--- config.mk ---
export PLATFORM = asap7
export DESIGN_NAME = stage_sequencer
export DESIGN_NICKNAME = d
export VERILOG_FILES = /design/src/rtl/stage_sequencer.sv
export SDC_FILE = /design/constraint.sdc
export NUM_CORES = 1
export LEC_CHECK = 0
export BUFFER_PORTS_ARGS = -buffer_cell BUFx2_ASAP7_75t_R
export CAP_MARGIN = 20
export CORE_UTILIZATION = 56
export CORNER = TC
export CTS_BUF_LIST = BUFx8_ASAP7_75t_R BUFx16f_ASAP7_75t_R
export DETAILED_ROUTE_END_ITERATION = 12
export GPL_TIMING_DRIVEN = 0
export PLACE_DENSITY = 0.82
export SYNTH_ARGS = -nofsm -noshare
export SYNTH_HDL_FRONTEND = slang
export SYNTH_SLANG_ARGS = --single-unit
--- constraint.sdc ---
# times in ps, capacitances in fF
create_clock -name clock -period 425 [get_ports clock]
set_input_delay 0 -clock clock [delete_from_list [all_inputs] [get_ports clock]]
set_output_delay 0 -clock clock [all_outputs]
set_load 2 [all_outputs]
--- src/rtl/stage_sequencer.sv ---
// stage_sequencer: multicycle control for the MIPS datapath. Issues one-hot
// stage tokens fetch..write-back, owns the program counter, applies branch
// redirects at retire, halts on endProgram and guards each stage with a
// watchdog.
module stage_sequencer #(
   parameter int PC_WIDTH      = 4,
   parameter int STAGE_TIMEOUT = 15
) (
   input  logic                       clock,
   input  logic                       start,
   input  logic                       run,
   input  logic [4:0]                 done,
   input  logic                       branch,
   input  logic                       zero,
   input  logic signed [PC_WIDTH-1:0] branchOffset,
   input  logic                       endProgram,
   output logic                       stage1,
   output logic                       stage2,
   output logic                       stage3,
   output logic                       stage4,
   output logic                       stage5,
   output logic [PC_WIDTH-1:0]        pc,
   output logic                       halted,
   output logic                       timeoutErr,
   output logic [15:0]                instrCount
);

   typedef enum logic [2:0] {IDLE, S1, S2, S3, S4, S5, HALT} state_t;

   localparam logic [7:0] WD_LAST = 8'(STAGE_TIMEOUT - 1);

   state_t                     state;
   state_t                     nxt;
   logic [7:0]                 wd_cnt;
   logic                       take;
   logic signed [PC_WIDTH-1:0] offset;
   logic                       in_stage;
   logic                       stage_done;
   logic                       retire;
   logic                       latch_alu;
   logic                       go_halt;
   logic                       go_tmo;

   // Retire address: sequential successor plus the latched branch offset.
   // Sign extension is moot because the sum is truncated to PC_WIDTH.
   function automatic logic [PC_WIDTH-1:0] next_pc(
      input logic [PC_WIDTH-1:0]        cur,
      input logic                       tk,
      input logic signed [PC_WIDTH-1:0] off
   );
      logic [PC_WIDTH-1:0] step;
      step = tk ? $unsigned(off) : '0;
      return cur + PC_WIDTH'(1) + step;
   endfunction

   // Retired-instruction counter sticks at all-ones instead of wrapping.
   function automatic logic [15:0] sat_inc(input logic [15:0] c);
      return (c == 16'hFFFF) ? c : c + 16'd1;
   endfunction

   // State register; reset overrides everything.
   always_ff @(posedge clock) begin
      if (start) state <= IDLE;
      else       state <= nxt;
   end

   // Next-state logic and one-cycle control strobes for the datapath.
   always_comb begin
      nxt        = state;
      retire     = 1'b0;
      latch_alu  = 1'b0;
      go_halt    = 1'b0;
      go_tmo     = 1'b0;
      in_stage   = 1'b1;
      stage_done = 1'b0;
      case (state)
         S1:      stage_done = done[0];
         S2:      stage_done = done[1];
         S3:      stage_done = done[2];
         S4:      stage_done = done[3];
         S5:      stage_done = done[4];
         default: in_stage   = 1'b0;
      endcase
      case (state)
         IDLE: if (run) nxt = S1;
         S1:   if (stage_done) nxt = S2;
         S2: begin
            if (stage_done) begin
               if (endProgram) begin
                  nxt     = HALT;
                  go_halt = 1'b1;
               end else begin
                  nxt = S3;
               end
            end
         end
         S3: begin
            if (stage_done) begin
               latch_alu = 1'b1;
               nxt       = S4;
            end
         end
         S4:   if (stage_done) nxt = S5;
         S5: begin
            if (stage_done) begin
               retire = 1'b1;
               nxt    = run ? S1 : IDLE;
            end
         end
         HALT: nxt = HALT;
         default: nxt = IDLE;
      endcase
      // A done in the last allowed cycle still wins over the watchdog.
      if (in_stage && !stage_done && (wd_cnt == WD_LAST)) begin
         nxt     = HALT;
         go_halt = 1'b1;
         go_tmo  = 1'b1;
      end
   end

   // Registered one-hot tokens, decoded from the upcoming state.
   always_ff @(posedge clock) begin
      if (start) begin
         {stage5, stage4, stage3, stage2, stage1} <= '0;
      end else begin
         stage1 <= (nxt == S1);
         stage2 <= (nxt == S2);
         stage3 <= (nxt == S3);
         stage4 <= (nxt == S4);
         stage5 <= (nxt == S5);
      end
   end

   // Watchdog: zero on every state entry, counts cycles spent in a stage.
   always_ff @(posedge clock) begin
      if (start || (nxt != state) || !in_stage) wd_cnt <= '0;
      else                                       wd_cnt <= wd_cnt + 8'd1;
   end

   // Architectural state: branch latch, pc, retire count and sticky flags.
   always_ff @(posedge clock) begin
      if (start) begin
         take       <= 1'b0;
         offset     <= '0;
         pc         <= '0;
         instrCount <= '0;
         halted     <= 1'b0;
         timeoutErr <= 1'b0;
      end else begin
         if (latch_alu) begin
            take   <= branch & zero;
            offset <= branchOffset;
         end
         if (retire) begin
            pc         <= next_pc(pc, take, offset);
            instrCount <= sat_inc(instrCount);
            take       <= 1'b0;
         end
         if (go_halt) halted     <= 1'b1;
         if (go_tmo)  timeoutErr <= 1'b1;
      end
   end

endmodule
### Word-level counts from Yosys, hierarchy flattened

Cells that the tools add are included.

* logic and storage cells: 64
* bits in registers: 43
* bits of input ports: 15

* add/subtract/negate cells: 4
* multiplexer cells: 21
* bitwise logic cells: 2
* equal/unequal tests: 14
* reductions and logical operators: 10

Operator list (count)
* $mux W3: 8
* $pmux W3 S7: 1
* $add A16 B1 Y16 const B: 1
* $eq A16 B16 Y1 const B: 1
* $eq A3 B3 Y1 const B: 5
* $eq A3 B2 Y1 const B: 4
* $mux W1: 10
* $add A8 B1 Y8 const B: 1
* $eq A8 B4 Y1 const B: 1
* $eq A3 B1 Y1 const B: 2
* $pmux W1 S5: 1
* $reduce_or A5 Y1: 1
* $add A4 B1 Y4 const B: 1
* $add A4 B4 Y4: 1
* $mux W4: 1
* $logic_not A3 Y1: 1
* $ne A3 B3 Y1: 1
* $logic_and A1 B1 Y1: 2
* $logic_not A1 Y1: 2
* $logic_or A1 B1 Y1: 2
* $reduce_and A2 Y1: 1
* $reduce_or A2 Y1: 1
* $and A1 B1 Y1: 1
* $not A1 Y1: 1

### Longest topological paths before layout

Gate-level depths: netlist (run 1).

* depth after elaboration: 9
* gate-level depth with buffers: 9
* gate-level depth less buffers: 8

### Worst setup path after synthesis (run 1)

OpenSTA, ideal clock, no wires.

* path kind: reg-to-reg
* start: register state[1]
* end: register wd_cnt[2]
* data required time: 404.5 ps
* library setup time: 20.5 ps
* arrival time: 309.1 ps
* slack: 95.4 ps
* stages on the path, launching flop included: 9
* path through: DFFHQNx1 > BUFx6f > AND2x2 > AO21x1 > OR3x1 > OR3x2 > AND4x2 > XNOR2x1 > AND4x2

* longest elaborated chain between the ends: 9
* elaborated cells on any way between the ends: 25

Ends and longest elaborated chain
* start, declared: RTL line 32 `state_t state;`
* start signal, assigned: RTL line 64 `else state <= nxt;`
* parallel branches: the longest is 8 deep, another holds $pmux W3 S7
* $logic_or A1 B1 Y1 *: RTL line 136 `if (start || (nxt != state) || !in_stage) wd_cnt <= '0;`
* end signal, assigned: RTL line 137 `else wd_cnt <= wd_cnt + 8'd1;`
* end, declared: RTL line 34 `logic [7:0] wd_cnt;`

Mark *: on every way between the ends.
A chain may end at the register's enable or synchronous reset.

### Worst setup path in the final report (run 1)

Ends and elaborated chain as after synthesis.

==> out/metrics.yaml, run 1 <==
synth_area_leaders: "DFFHQNx1, AND3x1, INVx1"
synth_seq_cells: 43
antenna_left: 0
io_pins: 42
finalCritPeriodShare_pct: 83.0
nFillCells: 286
wl_um: 521
hold_path.class: "primary input to flop"
synth_fa_ha_area_share_pct: 1.29
end_kind: "flop"
p_leak_nw: 38.3
slowest_delay_ps: 62
clockRootBuffer: "BUFx8"
ir_drop_uv: 2490
vias_per_cell: 6.25
syn_area_um2: 31.6
cts_tree: "done"
dieArea_um2: 90.6
worstMarginPinSlew_ps: 61.1
layout-drive-gt1-share_pct: 43.2
syn_area_per_cell_um2: 0.128
synthArstFlopShare_pct: 0
hold_ws_ps: 9.76
use_m4_pct: 3.31
cts_setup_buffers: 0
critical-path-top-delay-family: "simple AND/OR/NAND/NOR gates"
cts_made_buffers: 5
num_vias: 2276
path_buf_inv: 1
cp.arrival_ps: 388
relSlewSlack_pct: 80.9
dieHeight_um: 9.52
slew_viol_final: 0
r2r_start: "state[1]"
mostFrequentLayoutCell: "BUFx2"
clkSinkCount: 43
cts.clk_slew.worst_paths_ps: 17
design.core.area_um2: 54.3
gp_congestion: 0.522
fin_tns_setup_ps: 0
synthSimpleGateAreaFrac_pct: 28.6
fin_util_pct: 70.7
netlist.area_leader.share_pct: 39.6
cp_max_fo: 10
first_iter_violations: 28
fin_worst_skew_ps: 2.73
netlist_instances: 247
grt_pass1_wl_um: 862
synth_comb_area_leader: "simple AND/OR/NAND/NOR gates"
busiest_layer: "M2"
finalHoldViolCount: 0
worstSetupStartpoint: "state[1]"
hp-start: "start"
synthToLayoutAreaGrowth_pct: 21.4
grt_max_degree: 14
initial_core_util_pct: 58.2
routedWlPerCell_um: 1.43
yosysSeqAreaShare_pct: 39.6
fin_nets: 326
status: "completed"
m2_usage_pct: 16.3
final_cell_mix: "BUFx2, DFFHQNx1, INVx1"
synth_compound_area_share_pct: 13.9
yosys.area.top_type: "DFFHQNx1"
overflow: 0
finalCriticalPeriod_ps: 353
grt_pass1_vias: 2042
rsz0062_at_grt: "false"
synth_nets: 264
path_cells: "BUFx6f > AND2x2 > AO21x1 > OR3x1 > OR3x2 > AND4x2 > XNOR2x1 > AND4x2"
dieWidth_um: 9.52
p_per_area_mw_per_mm2: 6550
synth-xor-area-share_pct: 7.24
rows: 27
numPortBuffers: 40
grt_use_total_pct: 7.47
criticalPathCategory: "flop to flop"
max_freq_mhz: 2840
reg2reg_slack_ps: 72
required_ps: 461
synthFlopType: "DFFHQNx1"
worst_setup_path_start_kind: "flop"
cpMostUsedCell: "AND4x2"
clockBufferDepth: 2
cts_resized: 0
yosysUniqueCellTypes: 33
dr.pass1.iters: 3
slowest_stage: "DFFHQNx1"
yosysWarnings: 1
cts_htree_levels: 2
use_m3_pct: 14.1
final-setup-viol-count: 0
dp_hpwl_um: 387
drt_drc_violations_left: 0
diodes: 0
maxCapViolations: 0
clk_latency_ps: 48
per-stage QoR:
step           setup slack [ps]  instances  cell area, um^2  power [mW]
6_report                   72.3        364             38.4       0.251
5_1_grt                    60.5        364             38.4       0.258
4_1_cts                    73.5        364             38.4       0.252
3_5_place_dp               70.7        341             36.1       0.164
3_3_place_gp               75.3        341             36.1       0.163
2_1_floorplan              95.4        247             31.6       0.157
synthesized netlist by cell type (all sizes together), types with 10 or more instances:
library cell,n
BUF,10
AND4,12
XNOR2,10
INV,44
AND2,16
NAND2,12
DFFHQN,43
AND3,21
OR4,11
kinds of logic (layout without fill, tap and decap cells):
logic type | Yosys count | in the layout
flops | 43 | 43
fa+ha+maj | 2 | 2
simple gates | 95 | 95
xor+xnor | 14 | 14
compound gates | 39 | 39
buf+inv | 54 | 117
metal layers:
metal	up-vias	routed length, um
M4	25	51
M3	120	242
M1	927	-
M7	-	0
M5	0	20
M6	0	0
M2	1204	206
what timing repair did:
action / CTS / global route
hold endpoints to repair: 11 / 0
hold buffers: 15 / 0
setup endpoints to repair: 0 / 0
layout make-up:
cell class              instances  area [um^2]  share of cell area, %
well taps                      54         1.57                   4.10
inverters                      44         1.97                   5.13
flip-flops and latches         43         12.5                   32.6
clock buffers                   6         1.05                   2.73
multi-input cells             150         16.1                   42.0
clock inverters                 2        0.131                  0.342
repair buffers                 55         4.01                   10.4
plain buffers                  10         1.01                   2.62
final timing paths:
check        cells after the start         end
min reg2reg                      1  timeoutErr
max reg2reg                      8   wd_cnt[2]
min                              4    state[2]
max                              8   wd_cnt[2]
sequential cells by signal (all words and copies together) (netlist names):
name,flops
stage1,1
halted,1
state,3
stage2,1
offset,4
wd_cnt,8
stage4,1
take,1
instrCount,16
timeoutErr,1
stage5,1
stage3,1
pc,4
worst min-delay path, delay by kind of cell:
kind                   cells  cell delay [ps]
buffers and inverters      3               55
AND/OR/NAND/NOR            1               15
power breakdown:
part | leakage (nW) | switching (mW) | internal [mW]
registers | 9.43 | 0.00196 | 0.124
logic | 27.3 | 0.0183 | 0.0174
clock network | 1.56 | 0.0402 | 0.0495
total | 38.3 | 0.0605 | 0.191
Power figures use the tool's default switching activity.
==> run 2: changes to the inputs <==
- clock period: 425 -> 340 ps (I/O delays scaled with it)
==> out/metrics.yaml, run 2 (synthesis results as in run 1) <==
cts.clk_slew.worst_paths_ps: 17  # about the same
layout-drive-gt1-share_pct: 45.0  # +1.8 points
fin_worst_skew_ps: 2.64  # -0.0955 ps
r2r_end: "wd_cnt[2]"
drt_drc_violations_left: 0  # unchanged
cpMostUsedCell: "AND4x2"
finalCriticalPeriod_ps: 332  # -20.9 ps
m2_length_um: 221  # +7.3%
clockRootBuffer: "BUFx8"
grt_pass1_wl_um: 875  # +1.5%
final-setup-viol-count: 0  # unchanged
initial_core_util_pct: 58.2  # unchanged
worstMarginPinSlew_ps: 59.2  # -1.89 ps
maxCapViolations: 0  # unchanged
dr.pass1.iters: 4  # +1
max_freq_mhz: 3010  # +6.3%
cp.arrival_ps: 368  # -21 ps
dieArea_um2: 90.6  # unchanged
largest-register: "instrCount"
relSlewSlack_pct: 81.5  # +0.59 points
diodes: 0  # unchanged
overflow: 0  # unchanged
dr_wl_m3_um: 247  # +2.1%
cp_max_fo: 10  # unchanged
clockBufferDepth: 2  # unchanged
rows: 27  # unchanged
hold_path.class: "primary input to flop"
placedCellCount: 341  # unchanged
end_kind: "flop"
slowest_delay_ps: 59  # -2 ps
final_cell_mix: "BUFx2, DFFHQNx1, INVx1"
path_buf_inv: 1  # unchanged
first_iter_violations: 22  # -21%
vias_per_cell: 6.04  # -3.4%
total_power_mw: 0.318  # +27%
numPortBuffers: 40  # unchanged
r2r_cells: 8  # unchanged
fin_nets: 336  # +3.1%
topRoutingLayerUsed: "M5"
status: "completed"
dp_hpwl_um: 387  # unchanged
synthToLayoutAreaGrowth_pct: 24.2
design.core.area_um2: 54.3  # unchanged
dieHeight_um: 9.52  # unchanged
dieWidth_um: 9.52  # unchanged
critical-path-top-delay-family: "simple AND/OR/NAND/NOR gates"
antenna_left: 0  # unchanged
clk_latency_ps: 48  # about the same
worst_setup_path_start_kind: "flop"
clkSinkCount: 43  # unchanged
num_vias: 2259  # -0.75%
io_pins: 42  # unchanged
cts_htree_levels: 2  # unchanged
finalHoldViolCount: 0  # unchanged
cts_tree: "done"
largest_reg_flops: 16  # unchanged
mostFrequentLayoutCell: "BUFx2"
finalCritPeriodShare_pct: 97.6  # +15 points
hold_ws_ps: 10.8  # +0.997 ps
ir_drop_uv: 3120  # +25%
gp_congestion: 0.522  # unchanged
path_cells: "BUFx6f > AND2x2 > AO21x1 > OR3x1 > OR3x2 > AND4x2 > XNOR2x1 > AND4x2"
required_ps: 376  # -85 ps
nFillCells: 275  # -3.8%
p_leak_nw: 40.1  # +4.8%
grt_pass1_vias: 2062  # +0.98%
routedWlPerCell_um: 1.43  # about the same
holdPathEnd: "state[2]"
criticalPathCategory: "flop to flop"
reg2reg_slack_ps: 8  # -64 ps
grt_use_total_pct: 7.56  # +0.097 points
reg_top3: "instrCount x16, wd_cnt x8"
wl_um: 535  # +2.7%
p_per_area_mw_per_mm2: 8100  # +24%
hp-start: "start"
r2r_start: "state[1]"
fin_cells: 374  # +2.7%
slew_viol_final: 0  # unchanged
slowest_stage: "DFFHQNx1"
wl_m4_um: 46  # -9.8%
hold_depth: 4  # unchanged
cts_made_buffers: 5  # unchanged
fin_util_pct: 72.3  # +1.6 points
grt_max_degree: 14  # unchanged
run 2: metal layers:
layer | global-route usage [%] | vias to the layer above
M1 | - | 948
M5 | 2.93 | 0
M7 | 0 | -
M4 | 3.31 | 25
M3 | 14.2 | 103
M6 | 0 | 0
M2 | 16.7 | 1183
run 2: worst register-to-register path, delay by kind of cell, from the launching register on:
kind | cells | stage delay, ps
and+or+nand+nor | 5 | 170
DFF | 1 | 59
xor gates and xnor gates | 1 | 36
buffers and inverters | 1 | 28
AOI/OAI and AO/OA | 1 | 25
run 2: per-stage QoR:
stage	setup slack [ps]	area, um^2	setup TNS (ps)
after floorplan	10.4	31.6	0
after global placement	-9.66	36.1	-28.7
after detailed placement	-14.3	36.1	-61.7
after CTS	2.18	38.7	0
after global routing	-0.682	39.3	-0.682
final	8.25	39.3	0
run 2: worst max path at each step:
stage                  start         to  slack (ps)  depth (start not counted)
detailed placement  state[1]  wd_cnt[2]         -14                          8
CTS                 state[1]  wd_cnt[2]           2                          8
global route        state[1]  wd_cnt[2]        -0.7                          8
global placement    state[1]  wd_cnt[2]         -10                          8
floorplan           state[1]  wd_cnt[2]          10                          8
finish              state[1]  wd_cnt[2]           8                          8
run 2: power by group:
group	leakage, nW	internal (mW)	switching (mW)
Clock	1.56	0.0619	0.0506
Combinational	29.2	0.0243	0.0239
Sequential	9.43	0.155	0.00239
Total	40.1	0.241	0.0769
run 2: cell type report:
| cell class | instances | area, um^2 | area share, % |
|---|---|---|---|
| multi-input cells | 150 | 16.1 | 41.0 |
| flip-flops and latches | 43 | 12.5 | 31.9 |
| repair buffers | 65 | 4.88 | 12.4 |
| inverters | 44 | 1.98 | 5.05 |
| well taps | 54 | 1.57 | 4.01 |
| clock buffers | 6 | 1.05 | 2.67 |
| plain buffers | 10 | 1.01 | 2.56 |
| clock inverters | 2 | 0.131 | 0.334 |
run 2: repair_timing:
| item | in CTS | in global routing |
|---|---|---|
| hold endpoints to repair | 11 | 0 |
| hold buffers | 15 | 0 |
| setup buffers | 3 | 7 |
| resized for setup | 0 | 1 |
| setup endpoints to repair | 8 | 4 |
| pin swaps | 3 | 3 |
==> run 3: changes to the inputs <==
- CORE_UTILIZATION: 56 -> 61
- PLACE_DENSITY: 0.82 -> 0.88
- clock period: 340 -> 420 ps (I/O delays scaled with it)
==> out/metrics.yaml, run 3 (synthesis results as in run 1) <==
clkSinkCount: 43  # unchanged
cpMostUsedCell: "AND4x2"
worstMarginPinSlew_ps: 64.8  # +5.60 ps
slowest_delay_ps: 62  # +3 ps
hold_path.class: "primary input to flop"
cts_setup_buffers: 0  # -3
design.core.area_um2: 50.0  # -7.9%
finalHoldViolCount: 0  # unchanged
r2r_cells: 8  # unchanged
io_pins: 42  # unchanged
mostFrequentLayoutCell: "BUFx2"
clk_latency_ps: 47  # about the same
final_cell_mix: "BUFx2, DFFHQNx1, INVx1"
grt_pass1_wl_um: 898  # +2.6%
maxCapViolations: 0  # unchanged
ctsHoldBuffers: 9  # -6
drt_drc_violations_left: 0  # unchanged
clockBufferDepth: 2  # unchanged
routedWlPerCell_um: 1.51  # +5.6%
fin_nets: 321  # -4.5%
clockRootBuffer: "BUFx8"
path_cells: "BUFx6f > AND2x2 > AO21x1 > OR3x1 > OR3x2 > AND4x2 > XNOR2x1 > AND4x2"
antenna_left: 0  # unchanged
nFillCells: 259  # -5.8%
cts_resized: 0  # unchanged
end_kind: "flop"
rsz0062_at_grt: "false"
status: "completed"
criticalPathCategory: "flop to flop"
num_vias: 2227  # -1.4%
placed_cell_area_um2: 36.1  # -0.16%
fin_tns_setup_ps: 0  # unchanged
r2r_start: "state[1]"
worst_setup_path_start_kind: "flop"
cts_htree_levels: 2  # unchanged
largest_reg_flops: 16  # unchanged
first_iter_violations: 23  # +4.5%
dp_slack_ps: 70.1  # +84.4 ps
cp.arrival_ps: 388  # +21 ps
cts_made_buffers: 5  # unchanged
max_freq_mhz: 2830  # -6.0%
holdPathEnd: "take"
relSlewSlack_pct: 79.7  # -1.7 points
vias_per_cell: 6.26  # +3.6%
fin_worst_skew_ps: 1.97  # -0.669 ps
largest-register: "instrCount"
synthToLayoutAreaGrowth_pct: 19.8
initial_core_util_pct: 63.2  # +5.0 points
p_per_area_mw_per_mm2: 6630  # -18%
gp_congestion: 0.518  # -0.86%
dieHeight_um: 9.20  # -3.3%
required_ps: 455  # +80 ps
design_area_um2: 37.9  # -3.5%
hold_depth: 4  # unchanged
finalCriticalPeriod_ps: 353  # +21.0 ps
cts_tree: "done"
cts.clk_slew.worst_paths_ps: 16  # about the same
cp_max_fo: 10  # unchanged
dieWidth_um: 9.20  # -3.3%
path_buf_inv: 1  # unchanged
hp-start: "branch"
hold_ws_ps: 0.468  # -10.3 ps
total_power_mw: 0.251  # -21%
finalCritPeriodShare_pct: 84.0  # -14 points
final-setup-viol-count: 0  # unchanged
dp_hpwl_um: 401  # +3.5%
grt_max_degree: 13  # -1
numPortBuffers: 40  # unchanged
multi_input_area_um2: 16.1  # unchanged
reg2reg_slack_ps: 67  # +59 ps
reg_top3: "instrCount x16, wd_cnt x8"
critical-path-top-delay-family: "simple AND/OR/NAND/NOR gates"
seqCellArea_um2: 12.5  # unchanged
ir_drop_uv: 1780  # -43%
wl_um: 538  # +0.56%
grt_use_total_pct: 8.09  # +0.53 points
layout-drive-gt1-share_pct: 42.1  # -2.9 points
slowest_stage: "DFFHQNx1"
slew_viol_final: 0  # unchanged
rows: 26  # -3.7%
setup_ws_ps: 67.2  # +59.0 ps
grt_pass1_vias: 2122  # +2.9%
dieArea_um2: 84.7  # -6.5%
r2r_end: "wd_cnt[6]"
overflow: 0  # unchanged
dr.pass1.iters: 3  # -1
diodes: 0  # unchanged
p_leak_nw: 37.8  # -5.8%
==> run 3: worst max path at each step <==
stage,slack [ps],start,cells past startpoint,to
after floorplan,90,state[1],8,wd_cnt[2]
after global placement,71,state[1],8,wd_cnt[2]
after detailed placement,70,state[1],8,wd_cnt[4]
after CTS,70,state[1],8,wd_cnt[6]
after global routing,60,state[1],8,wd_cnt[6]
final,67,state[1],8,wd_cnt[6]
==> run 3: worst register-to-register path, stage delays in order (launching register included) <==
cell and delay [ps]:
DFFHQNx1 62, BUFx6f 29, AND2x2 24, AO21x1 25, OR3x1 34, OR3x2 48
AND4x2 37, XNOR2x1 37, AND4x2 45
==> run 3: layer usage <==
layer / vias to the layer above / track usage, % / wire [um]
M1: 918 / - / -
M2: 1183 / 17.1 / 212
M3: 96 / 15.9 / 262
M4: 30 / 2.76 / 36
M5: 0 / 3.73 / 26
M6: 0 / 0 / 0
M7: - / 0 / 0
==> run 3: layout make-up <==
class                           count  share of cell area (%)
Buffer                             10                    2.65
Inverter                           44                    5.19
Timing Repair Buffer               50                    9.62
Sequential cell                    43                    33.1
Clock inverter                      1                   0.154
Tap cell                           52                    4.00
Clock buffer                        6                    2.77
Multi-Input combinational cell    150                    42.5
==> run 3: metrics by stage <==
stage | utilization (%) | std cells
after floorplan | - | 247
after global placement | 72.1 | 339
after detailed placement | 72.1 | 339
after CTS | 75.6 | 355
after global routing | 75.8 | 356
final | 75.8 | 356
==> run 3: power by group <==
group	internal, mW	total (mW)	switching [mW]
logic	0.0171	0.0356	0.0184
clock network	0.0492	0.0881	0.0389
registers	0.126	0.128	0.00205
total	0.192	0.251	0.0594
